File: src/rtl/kat_adc_gain_sched.sv
`default_nettype none
// ============================================================================
//  Module   : kat_adc_gain_sched
//  Purpose  : Round-robin scheduler that shares one IIC gain_load/gain_value
//             port between NUM_REQ requesters, with a hold-off per write.
//  Revision : 1.0
// ============================================================================
module kat_adc_gain_sched #(
  parameter int NUM_REQ        = 4,
  parameter int GAIN_W         = 14,
  parameter int HOLDOFF_CYCLES = 4096,
  parameter bit SKIP_DUP       = 1'b1
) (
  input  logic                         app_clk,
  input  logic                         app_rst_n,
  input  logic [NUM_REQ-1:0]           req_valid,
  input  logic [NUM_REQ*GAIN_W-1:0]    req_gain,
  output logic [NUM_REQ-1:0]           req_ready,
  output logic                         gain_load,
  output logic [GAIN_W-1:0]            gain_value,
  output logic                         busy,
  output logic [$clog2(NUM_REQ)-1:0]   grant_id,
  output logic [15:0]                  load_count,
  output logic [15:0]                  skip_count
);

  localparam int ID_W  = $clog2(NUM_REQ);
  localparam int CNT_W = (HOLDOFF_CYCLES > 1) ? $clog2(HOLDOFF_CYCLES) : 1;
  localparam logic [CNT_W-1:0] C_HOLD_INIT = CNT_W'(HOLDOFF_CYCLES - 1);

  typedef enum logic [1:0] {
    S_IDLE = 2'd0,
    S_LOAD = 2'd1,
    S_HOLD = 2'd2
  } state_t;

  state_t              r_state, w_state_nxt;
  logic [GAIN_W-1:0]   w_req_gain  [NUM_REQ];
  logic [GAIN_W-1:0]   r_slot_gain [NUM_REQ];
  logic [NUM_REQ-1:0]  r_slot_full, w_slot_full_nxt, r_req_ready;
  logic [ID_W-1:0]     r_rr, w_win, w_idx, r_grant_id;
  logic                w_found, w_grant, w_skip;
  logic [GAIN_W-1:0]   w_win_gain, r_last_gain, r_gain_value;
  logic                r_last_valid, r_gain_load;
  logic [CNT_W-1:0]    r_cnt;
  logic [15:0]         r_load_count, r_skip_count;

  genvar gi;
  generate
    for (gi = 0; gi < NUM_REQ; gi++) begin : g_unpack
      assign w_req_gain[gi] = req_gain[gi*GAIN_W +: GAIN_W];
    end
  endgenerate

  // First full slot after the last winner, wrapping modulo NUM_REQ.
  always_comb begin
    w_found = 1'b0;
    w_win   = r_rr;
    w_idx   = '0;
    for (int k = 1; k <= NUM_REQ; k++) begin
      w_idx = ID_W'((int'(r_rr) + k) % NUM_REQ);
      if (!w_found && r_slot_full[w_idx]) begin
        w_found = 1'b1;
        w_win   = w_idx;
      end
    end
  end

  assign w_win_gain = r_slot_gain[w_win];

  always_ff @(posedge app_clk or negedge app_rst_n) begin
    if (!app_rst_n) r_state <= S_IDLE;
    else            r_state <= w_state_nxt;
  end

  always_comb begin
    w_state_nxt = r_state;
    w_grant     = 1'b0;
    w_skip      = 1'b0;
    case (r_state)
      S_IDLE: begin
        if (w_found) begin
          w_grant = 1'b1;
          if (SKIP_DUP && r_last_valid && (w_win_gain == r_last_gain)) w_skip = 1'b1;
          else                                                          w_state_nxt = S_LOAD;
        end
      end
      S_LOAD:  w_state_nxt = S_HOLD;
      S_HOLD:  if (r_cnt == '0) w_state_nxt = S_IDLE;
      default: w_state_nxt = S_IDLE;
    endcase
  end

  // Grant and accept never hit the same slot: accept needs it empty, grant needs it full.
  always_comb begin
    w_slot_full_nxt = r_slot_full;
    for (int i = 0; i < NUM_REQ; i++) begin
      if (w_grant && (w_win == ID_W'(i)))      w_slot_full_nxt[i] = 1'b0;
      else if (req_valid[i] && r_req_ready[i]) w_slot_full_nxt[i] = 1'b1;
    end
  end

  always_ff @(posedge app_clk or negedge app_rst_n) begin
    if (!app_rst_n) begin
      r_slot_full  <= '0;
      r_req_ready  <= '0;
      r_rr         <= ID_W'(NUM_REQ - 1);
      r_grant_id   <= '0;
      r_last_gain  <= '0;
      r_last_valid <= 1'b0;
      r_gain_value <= '0;
      r_gain_load  <= 1'b0;
      r_cnt        <= '0;
      r_load_count <= '0;
      r_skip_count <= '0;
      for (int i = 0; i < NUM_REQ; i++) r_slot_gain[i] <= '0;
    end else begin
      r_slot_full <= w_slot_full_nxt;
      r_req_ready <= ~w_slot_full_nxt;
      r_gain_load <= 1'b0;
      for (int i = 0; i < NUM_REQ; i++) begin
        if (req_valid[i] && r_req_ready[i]) r_slot_gain[i] <= w_req_gain[i];
      end
      if (w_grant) begin
        r_rr       <= w_win;
        r_grant_id <= w_win;
        if (w_skip) begin
          r_skip_count <= r_skip_count + 16'd1;
        end else begin
          r_gain_value <= w_win_gain;
          r_last_gain  <= w_win_gain;
          r_last_valid <= 1'b1;
        end
      end
      if (r_state == S_LOAD) begin
        r_gain_load  <= 1'b1;
        r_load_count <= r_load_count + 16'd1;
        r_cnt        <= C_HOLD_INIT;
      end else if ((r_state == S_HOLD) && (r_cnt != '0)) begin
        r_cnt <= r_cnt - 1'b1;
      end
    end
  end

  assign req_ready  = r_req_ready;
  assign gain_load  = r_gain_load;
  assign gain_value = r_gain_value;
  assign grant_id   = r_grant_id;
  assign load_count = r_load_count;
  assign skip_count = r_skip_count;
  assign busy       = (r_state != S_IDLE) || (|r_slot_full);

endmodule
`default_nettype wire

File: config.mk
export PLATFORM = ihp-sg13g2
export DESIGN_NAME = kat_adc_gain_sched
export DESIGN_NICKNAME = d
export VERILOG_FILES = /design/src/rtl/kat_adc_gain_sched.sv
export SDC_FILE = /design/constraint.sdc
export NUM_CORES = 1
export LEC_CHECK = 0
export BUFFER_PORTS_ARGS = -buffer_cell sg13g2_buf_2
export CORE_AREA = 22 22 199 202
export CTS_BUF_LIST = sg13g2_buf_4
export DETAILED_ROUTE_END_ITERATION = 7
export DIE_AREA = 0 0 221 224
export PLACE_DENSITY_LB_ADDON = 0.2
export SLEW_MARGIN = 40
export SYNTH_ARGS = -nofsm -noshare
export SYNTH_HDL_FRONTEND = slang
export SYNTH_SLANG_ARGS = --single-unit
File: constraint.sdc
create_clock -name app_clk -period 1.9 [get_ports app_clk]
set_clock_uncertainty 0.1 [all_clocks]
set_input_delay 0.19 -clock app_clk [delete_from_list [all_inputs] [get_ports app_clk]]
set_output_delay 0.19 -clock app_clk [all_outputs]
set_load 0.01 [all_outputs]
* Yosys cells after proc, flatten, opt, wreduce, memory -nomap -nowiden *
Index checks and enable logic that the tools add are counted.

word-level totals
  register bits after elaboration = 130
  input port bits = 62

operators by class
  $add $sub $neg = 7
  order comparisons = 5
  equal/unequal tests = 9
  muxes and demuxes = 39
  bitwise operators = 3
  reduce and logical (&&, ||, !) cells = 27

operators with widths
  cell                                                        count
  adder 16 x 1 -> 16 bit, second input constant               2
  binary-select mux 14 bit (select 2 bit)                     1
  two-way mux 14 bit                                          2
  two-way mux 12 bit                                          2
  two-way mux 1 bit                                           22
  == test 14 bit                                              1
  two-way mux 2 bit                                           7
  logical AND 1 bit                                           13
  zero test 12 bit                                            1
  less-than comparator 2 x 3 -> 1 bit, second input constant  4
  nonzero test 12 bit                                         1
  subtractor 12 x 1 -> 12 bit, second input constant          1
  binary-select mux 1 bit (select 2 bit)                      4
  == test 2 bit, second input constant                        3
  != test 2 bit, second input constant                        3
  one-hot mux 2 bit (3 select lines)                          1
  adder 2 x 1 -> 2 bit, second input constant                 2
  adder 2 bit, second input constant                          2
  == test 2 x 1 -> 1 bit, second input constant               2
  zero test 2 bit                                             2
  NOT 4 bit                                                   1
  AND reduction 2 bit                                         2
  nonzero test 2 bit                                          2
  OR reduction 4 bit                                          1
  other kinds (6)                                             8

* Depth between registers and ports, before layout *
Gate-level depths: netlist (run 1).

  depth after elaboration = 24
  mapped depth = 15
  gate-level depth less buffers = 10

* Worst setup path before layout (run 1) *
No wires, ideal clock.

  path type = reg-to-reg
  from = reg r_slot_full[2]
  to = reg r_gain_value[12], in the netlist gain_value[12]
  library setup time = 122 ps
  arrival time = 1741 ps
  path slack = -64 ps
  stages on the path, launching flop included = 14
  buffers on the path = 4
  path through = dfrbpq_1 -> nand2b_1 -> a21oi_2 -> nor3_2 -> buf_8 -> mux2_1 -> nor4_1 -> a21oi_1 -> or3_1 -> buf_4 -> o21ai_1 -> buf_8 -> buf_16 -> mux2_1

on the way
  word-level cells in the longest chain between the ends = 23
  elaborated cells on any way between the ends = 35
  those cells by class = eq/ne: 1; mux: 24; bitwise: 2; reduce/logical: 8

ends and longest elaborated chain
  item                                                   RTL line  RTL
  from (decl)                                            40        logic [NUM_REQ-1:0] r_slot_full, w_slot_full_nxt, r_req_ready;
  from (signal assigned)                                 118       r_slot_full <= w_slot_full_nxt;
  binary-select mux 1 bit (select 2 bit)                 62        if (!w_found && r_slot_full[w_idx]) begin
  two-way mux 1 bit (implied by the code)                62
  two-way mux 1 bit                                      62
  zero test 1 bit                                        62
  logical AND 1 bit                                      62
  two-way mux 1 bit                                      62
  zero test 1 bit                                        62
  logical AND 1 bit                                      62
  [... 6 more ...]                                       n/a
  two-way mux 14 bit (implied by the code) (2 in a row)  69        assign w_win_gain = r_slot_gain[w_win];
  == test 14 bit                                         84        if (SKIP_DUP && r_last_valid && (w_win_gain == r_last_gain)) w_skip = 1'b1;
  logical AND 1 bit                                      84
  two-way mux 1 bit                                      84
  two-way mux 1 bit                                      82        if (w_found) begin
  two-way mux 1 bit                                      80        case (r_state)
  NOT 1 bit (no source line)                             n/a
  AND reduction 2 bit (no source line)                   n/a
  to (signal assigned)                                   130       r_gain_value <= w_win_gain;
  to (decl)                                              43        logic [GAIN_W-1:0] w_win_gain, r_last_gain, r_gain_value;

Parallel ways exist; a longest one is shown, timed or not. The select of a mux whose other input is x is not followed.
A chain may end at the register's enable or synchronous reset.

* Worst setup path in the final report (run 1) *
  from = reg r_slot_full[0]
  to = reg r_skip_count[9], in the netlist skip_count[9]

on the way
  word-level cells in the longest chain between the ends = 22
  elaborated cells on any way between the ends = 34
  those cells by class = eq/ne: 1; mux: 24; bitwise: 1; reduce/logical: 8

ends and longest elaborated chain
  item                                                   RTL line  RTL
  binary-select mux 1 bit (select 2 bit)                 62
  two-way mux 1 bit (implied by the code)                62
  two-way mux 1 bit                                      62
  zero test 1 bit                                        62
  logical AND 1 bit                                      62
  two-way mux 1 bit                                      62
  zero test 1 bit                                        62
  logical AND 1 bit                                      62
  [... 5 more ...]                                       n/a
  binary-select mux 14 bit (select 2 bit)                69
  two-way mux 14 bit (implied by the code) (2 in a row)  69
  == test 14 bit                                         84
  logical AND 1 bit                                      84
  two-way mux 1 bit                                      84
  two-way mux 1 bit                                      82
  two-way mux 1 bit                                      80
  AND reduction 2 bit (no source line) *                 n/a
  to (signal assigned)                                   128       r_skip_count <= r_skip_count + 16'd1;
  to (decl)                                              46        logic [15:0] r_load_count, r_skip_count;

Mark *: on every way between the ends. The rest lies on a longest branch, timed or not. The select of a mux whose other input is x is not followed.

==> summary.txt, run 1 <==
Floorplanning
  – Die Ht: between 200 and 250 µm
  – Die width: 221 µm
  – Initial core utilization: 38.37%
  – I/O Pins: 116
  – Tapcells: 0
  – Die area: 49500 µm²
  – Core region area: 31380 µm²
  – Row count: 47

Timing
  – Fmax: approximately 480 MHz
  – Pins over their slew limit: 0
  – RSZ-0062 raised after global routing: true
  – Worst-Margin Slew: 450.8 ps
  – Setup TNS: -4453 ps
  – Max-fanout violation count: 1
  – Fin. Hold Viols: 0
  – Setup violations, final: 32
  – Final period utilization: 110.7%
  – Worst Setup Slack, final: -204.1 ps
  – Final min period: 2104 ps
  – Worst slew margin relative to its limit: 82.02%

Finish
  – Fraction of layout cells with a size suffix above 1: 26.47%
  – Post-layout nets: 964
  – Diodes inserted: 0
  – Synth-to-layout area growth: 31.42%
  – Design area: ~16000 µm²
  – Non-filler cells, final: 903

GRT
  – Congestion Overflow GR: 0
  – First-pass GRT wire length: 41920 µm
  – Vias in the first global route: 5690
  – GRT Total Usage: 7.485%
  – Largest net degree at the start of global routing: 17
  – Initial antenna violation count: 0

Drt
  – Vias: 5394
  – Remaining antenna violation count: 0
  – DRT Wirelength: 27900 µm
  – Drt pass-1 iters: 4
  – DR vias/cell: 5.973
  – Initial detailed-routing violation count: 255
  – Routed length per placed instance: 30.89 µm
  – # DRC: 0

Logic synthesis
  – Count leader, synth: dfrbpq_1
  – Post-Syn Area: 12040 µm²
  – Yosys cell types: 37
  – Synth warn: 1
  – Cell taking the most area after synthesis: dfrbpq_1
  – Sequential-to-total area share from yosys stat: 52.89%
  – Syn Nets: 639
  – FF+latch count, synth: 130
  – Main synth FF type: dfrbpq_1
  – Post-Synthesis Cells: ~580
  – Top cell type's share of synthesized area: around 53%
  – Commonest cells in the netlist: dfrbpq_1, mux2_1, nand2_1
  – Syn_area_per_cell: approximately 21 µm²
  – Main area contributors after synthesis: dfrbpq_1, mux2_1, mux4_1

Hold path
  – Hold depth: 3
  – Worst Hold Class: input port to register
  – Hold endpoint: r_slot_full[2]
  – Min-delay src: req_valid[2]

Placement
  – DP Area: roughly 14000 µm²
  – DP Cell Count: 772
  – Dpl hpwl: 21410 µm
  – Pre-CTS WS: -300.4 ps
  – Placer Congestion: 0.5355
  – IO Port Bufs: 115

Critical path
  – Worst EP required: 2050 ps
  – Reg2Reg Setup Slack: -200 ps
  – FF-to-FF End: skip_count[9]
  – Worst Path Arrival: 2260 ps
  – Setup CP Type: register to register
  – Reg-to-Reg Start: r_slot_full[0]
  – FF-to-FF path depth: 15
  – Startpoint types: register
  – Max FO, Critical Path: 8
  – Crit end category: register

Power
  – Power per cell area: 391.2 nW/µm²
  – Static Leak: 1075 nW
  – Maximum vdd drop: 5282 µV

Clocking
  – Clock sink total: 130
  – Clock Tree Root: buf_4
  – Num CTS Buffers: 49
  – H-tree Lvls: 5
  – Worst-Skew Late Latency: approximately 390 ps
  – CTS tree: done
  – Worst-path clk slew: roughly 40 ps
  – Clock tree buffer depth: 3

Run status
  – Status: complete, but fails checks
  – Failing checks: max-fanout violations, negative setup slack

Flow run
  – MaxCap Viol Count: 0
## layer usage
| metal | wire [µm] | up-vias | global-route usage [%] |
|---|---|---|---|
| Metal2 | 14570 | 2486 | 18.27 |
| Metal5 | 0 | - | 0 |
| Metal1 | - | 2812 | - |
| Metal4 | 842 | 0 | 0.1585 |
| Metal3 | 12480 | 96 | 12.14 |
## timing repair
action,4_1_cts,5_1_grt
resized for setup,27,16
pin swaps,15,25
endpoints found under the setup margin,33,34
setup buffers,13,10
hold buffers,58,0
endpoints found under the hold margin,59,0
## worst max-delay path by stage
stage,startpoint,slack (ps),to
finish,r_slot_full[0],-200,skip_count[9]
global route,r_slot_full[0],-330,skip_count[9]
CTS,r_slot_full[0],-130,gain_value[5]
detailed placement,r_slot_full[0],-300,skip_count[9]
global placement,r_rr[0],-160,gain_value[5]
floorplan,r_slot_full[0],-10,gain_value[12]
## area by class of cell
| type | instances | area, µm² |
|---|---|---|
| multi-input combinational | 382 | 5253 |
| fill | 1785 | 15560 |
| clock inverter | 3 | 16.33 |
| inverter | 36 | 196.0 |
| sequential | 130 | 6379 |
| clock buffer | 49 | 711.2 |
| timing repair buffer | 303 | 3268 |
## kinds of logic (layout without fill, tap and decap cells)
| logic type | after synthesis | after routing | synth area share, % |
|---|---|---|---|
| simple gates | 186 | 186 | 14.51 |
| flops | 130 | 130 | 52.89 |
| mux | 105 | 105 | 17.99 |
| buf+inv | 65 | 391 | 5.154 |
| compound gates | 47 | 47 | 4.142 |
| xor+xnor | 44 | 44 | 5.305 |
## worst max-delay path: stages (launching register included)
cell and delay (ps):
dfrbpq_2 190, buf_8 80, nor3_2 130, nor3_2 80
buf_8 90, buf_8 80, buf_8 70, mux2_1 140
nand4_1 120, a22oi_1 110, nand4_1 160, buf_4 130
buf_4 90, buf_16 80, nor4_2 170, xor2_1 140
## power breakdown
group          switching, W  internal, W
logic              0.000181     0.000309
registers          0.000119      0.00391
clock network      0.000723     0.000943
## flip-flops by register name (all words and copies together), names as in the netlist
register      flops
r_state           2
r_cnt            12
r_last_valid      1
r_rr              2
grant_id          2
r_slot_full       4
r_slot_gain      56
req_ready         4
skip_count       16
load_count       16
gain_load         1
gain_value       14
## stage by stage
step	util, %	hold WS, ps	total power (W)
after global placement	43.43	169.8	0.004478
after global routing	50.42	96.58	0.006417
after CTS	49.76	95.03	0.006217
after floorplan	-	163.9	0.004260
after detailed placement	43.43	172.4	0.004485
final	50.42	100.5	0.006190
## cell usage in the layout (no fill, tap or decap), drive strengths merged, types with 22 or more instances in the layout
cell and count:
buf 294, mux2 92, nand2 41, dlygate4sd3 58
xnor2 22, dfrbpq 130, xor2 22, nor4 24
nor2 22, nand2b 22, inv 39
Power figures use the tool's default switching activity.
==> inputs of run 2 (changes only) <==
--- a/config.mk
+++ b/config.mk
@@ -5,11 +5,12 @@
 export SDC_FILE = /design/constraint.sdc
 export NUM_CORES = 1
 export LEC_CHECK = 0
+export ABC_AREA = 1
 export BUFFER_PORTS_ARGS = -buffer_cell sg13g2_buf_2
-export CORE_AREA = 22 22 199 202
+export CORE_AREA = 22 22 202 205
 export CTS_BUF_LIST = sg13g2_buf_4
 export DETAILED_ROUTE_END_ITERATION = 7
-export DIE_AREA = 0 0 221 224
+export DIE_AREA = 0 0 224 227
 export PLACE_DENSITY_LB_ADDON = 0.2
 export SLEW_MARGIN = 40
 export SYNTH_ARGS = -nofsm -noshare
==> run 2 against run 1 <==
The run still ends with max-fanout violations, negative setup slack unresolved. Fmax down 6.7%. Utilization up 1.5 points. Routed wire length down 0.90%. Register-to-register slack worse by 150 ps. First-iteration DRC count down 32%. Sequential power down 6.9%. Power down 8.0%. Critical endpoint is now skip_count[13].
==> summary.txt, run 2 <==
Drt
  – # DRC: 0 (unchanged)
  – Drt pass-1 iters: 4 (unchanged)
  – DRT Wirelength: 27650 µm (-0.90%)
  – Remaining antenna violation count: 0 (unchanged)
  – DR vias/cell: 5.142 (-14%)
  – Initial detailed-routing violation count: 174 (-32%)
  – Vias: 6006 (+11%)
  – Routed length per placed instance: 23.67 µm (-23%)

Timing
  – Max-fanout violation count: 1 (unchanged)
  – Fin. Hold Viols: 0 (unchanged)
  – Worst slew margin relative to its limit: 84.20% (+2.2 points)
  – Worst Setup Slack, final: -356.2 ps (-152.1 ps)
  – Setup violations, final: 32 (unchanged)
  – Final period utilization: 118.7% (+8.0 points)
  – Pins over their slew limit: 0 (unchanged)
  – Final min period: 2256 ps (+152.1 ps)
  – RSZ-0062 raised after global routing: true
  – Worst-Margin Slew: 396.0 ps (-54.76 ps)
  – Fmax: 443.2 MHz (-6.7%)

Clocking
  – Clock sink total: 130 (unchanged)
  – Worst-path clk slew: 50 ps (about the same)
  – Clock tree buffer depth: 3 (unchanged)
  – H-tree Lvls: 5 (unchanged)
  – Clock Tree Root: buf_4
  – Worst-Skew Late Latency: 390 ps (about the same)
  – CTS tree: done
  – Num CTS Buffers: 49 (unchanged)

Finish
  – Max reg flops: 56 (unchanged)
  – Filler instances: 1914 (+7.2%)
  – Diodes inserted: 0 (unchanged)
  – Commonest non-fill, non-tap cell in the layout: buf_1
  – Fraction of layout cells with a size suffix above 1: 30.39% (+3.9 points)
  – Post-layout nets: 1230 (+28%)
  – Post-layout util: 51.89% (+1.5 points)
  – Register Area: 6372 µm² (-0.11%)
  – Synth-to-layout area growth: 36.56%
  – Multi-input gate area in the final layout: 5612 µm² (+6.8%)
  – Most frequent cells in the layout: buf_1, buf_2, dfrbpq_1, nand2_1, nand2_2
  – Top reg by flops: r_slot_gain

Critical path
  – Worst Path Arrival: 2420 ps (+160 ps)
  – Setup CP Type: register to register
  – Startpoint types: register
  – Max FO, Critical Path: 8 (unchanged)
  – Worst EP required: 2070 ps (+20 ps)
  – Crit end category: register

Logic synthesis
  – Commonest cells in the netlist: nand2_1, dfrbpq_1, nor2_1
  – Syn Nets: 852 (+33%)
  – Top cell type's share of synthesized area: 51.46% (-1.4 points)
  – Cell taking the most area after synthesis: dfrbpq_1
  – Count leader, synth: nand2_1
  – Synth warn: 1 (unchanged)
  – Main area contributors after synthesis: dfrbpq_1, nand2_1, mux2_1
  – Post-Synthesis Cells: 790 (+37%)
  – FF+latch count, synth: 130 (unchanged)
  – Main synth FF type: dfrbpq_1
  – Yosys cell types: 27 (-27%)
  – Sequential-to-total area share from yosys stat: 51.46% (-1.4 points)
  – Post-Syn Area: 12380 µm² (+2.8%)
  – Syn_area_per_cell: 15.67 µm² (-25%)

Floorplanning
  – Row count: 48 (+2.1%)
  – Die width: 224 µm (+1.4%)
  – Die area: 50850 µm² (+2.7%)
  – Tapcells: 0 (unchanged)
  – Core region area: 32570 µm² (+3.8%)
  – I/O Pins: 116 (unchanged)
  – Die Ht: 227 µm (+1.3%)
  – Initial core utilization: 38.00% (-0.37 points)

Run status
  – Status: complete, but fails checks
  – Failing checks: max-fanout violations, negative setup slack

GRT
  – Congestion Overflow GR: 0 (unchanged)
  – Largest net degree at the start of global routing: 17 (unchanged)
  – GRT Total Usage: 7.211% (-0.27 points)
  – First-pass GRT wire length: 41900 µm (about the same)
  – Vias in the first global route: 6437 (+13%)
  – Initial antenna violation count: 0 (unchanged)

Placement
  – Dpl hpwl: 20710 µm (-3.3%)
  – Pre-CTS WS: -392.7 ps (-92.31 ps)
  – Placer Congestion: 0.5319 (-0.67%)
  – IO Port Bufs: 115 (unchanged)

Power
  – Total design power: 0.005693 W (-8.0%)
  – Power per cell area: 336.9 nW/µm² (-14%)
  – Static Leak: 1083 nW (+0.74%)
  – Maximum vdd drop: 10970 µV (+110%)

Flow run
  – MaxCap Viol Count: 0 (unchanged)

Hold path
  – Worst Hold Class: input port to asynchronous set/reset pin
run 2: cell types whose count changed in the layout (fill, tap and decap cells not counted), moves of 16 or more:
cell / delta
nand2_2: +90
buf_1: +54
nand2_1: +79
nor4_2: -16
inv_1: +35
nor2_2: +32
nand3_1: +51
nor2_1: +44
mux2_1: -55
run 2: repair_timing:
item                                   4_1_cts  5_1_grt
endpoints found under the hold margin       57        0
resized for setup                           55       65
setup buffers                               53        9
setup endpoints to repair                   34       36
pin swaps                                   40       27
hold buffers                                57        0
run 2: cell type report:
type	instances	share of cell area [%]
Sequential cell	130	37.70
Multi-Input combinational cell	553	33.20
Timing Repair Buffer	357	22.18
Clock buffer	49	4.208
Inverter	77	2.641
Clock inverter	2	0.06441
run 2: worst paths after layout:
path                                 from               to  slack, ps  depth (start not counted)
setup reg to reg                  r_rr[0]   skip_count[13]       -360                         26
min in group app_clk         req_valid[1]  r_slot_gain[37]        100                          3
hold reg to reg            load_count[15]   load_count[15]        180                          1
setup / recovery                  r_rr[0]   skip_count[13]       -360                         26
max in group asynchronous       app_rst_n     req_ready[1]       1190                          3
hold / removal                  app_rst_n   load_count[14]        100                          2
run 2: per-stage QoR:
stage               area (µm²)  TNS [ps]  cells  hold WS (ps)
floorplan                12430     -3664    790         169.0
global placement         14280    -11210   1005         171.2
detailed placement       14280    -11230   1005         174.4
CTS                      16530     -8594   1163         74.99
global route             16900    -15420   1168         67.43
finish                   16900    -10310   1168         99.92
run 2: layer usage:
| layer | global-route usage [%] | share of wire [%] | vias to the layer above | wire (µm) |
|---|---|---|---|---|
| Metal2 | 16.24 | 50 | 2601 | 13940 |
| Metal4 | 0.1925 | 1.4 | 0 | 389 |
| Metal5 | 0 | 0 | - | 0 |
| Metal1 | - | - | 3358 | - |
| Metal3 | 12.79 | 48 | 47 | 13320 |
run 2: cells by family after synthesis:
family / count (synthesis) / share of synthesized area (%)
simple gates: 435 / 28.76
flops: 130 / 51.46
buf+inv: 107 / 6.451
xor+xnor: 42 / 4.926
compound gates: 40 / 3.122
mux: 36 / 5.278
run 2: power by group:
part	switching, W	internal, W	total, W
clock	0.000751	0.000942	0.00169
combinational	0.000106	0.000140	0.000246
sequential	0.0000371	0.00372	0.00375
run 2: critical path, stage by stage (launching register included):
cell	delay (ps)
dfrbpq_2	200
buf_8	80
inv_8	30
nand2_2	30
nand2_2	70
nand2_2	60
nand2_2	80
nor2b_1	70
nand2_1	70
nand2_2	50
nand2_2	90
buf_1	100
nor2_2	110
buf_8	120
buf_1	80
nand2_2	50
nand2_2	30
nor2_2	40
xnor2_1	100
nor2_2	80
nand2_2	60
nor2_2	70
nand3_1	80
buf_4	120
buf_16	90
nand2_2	40
nand2_2	50
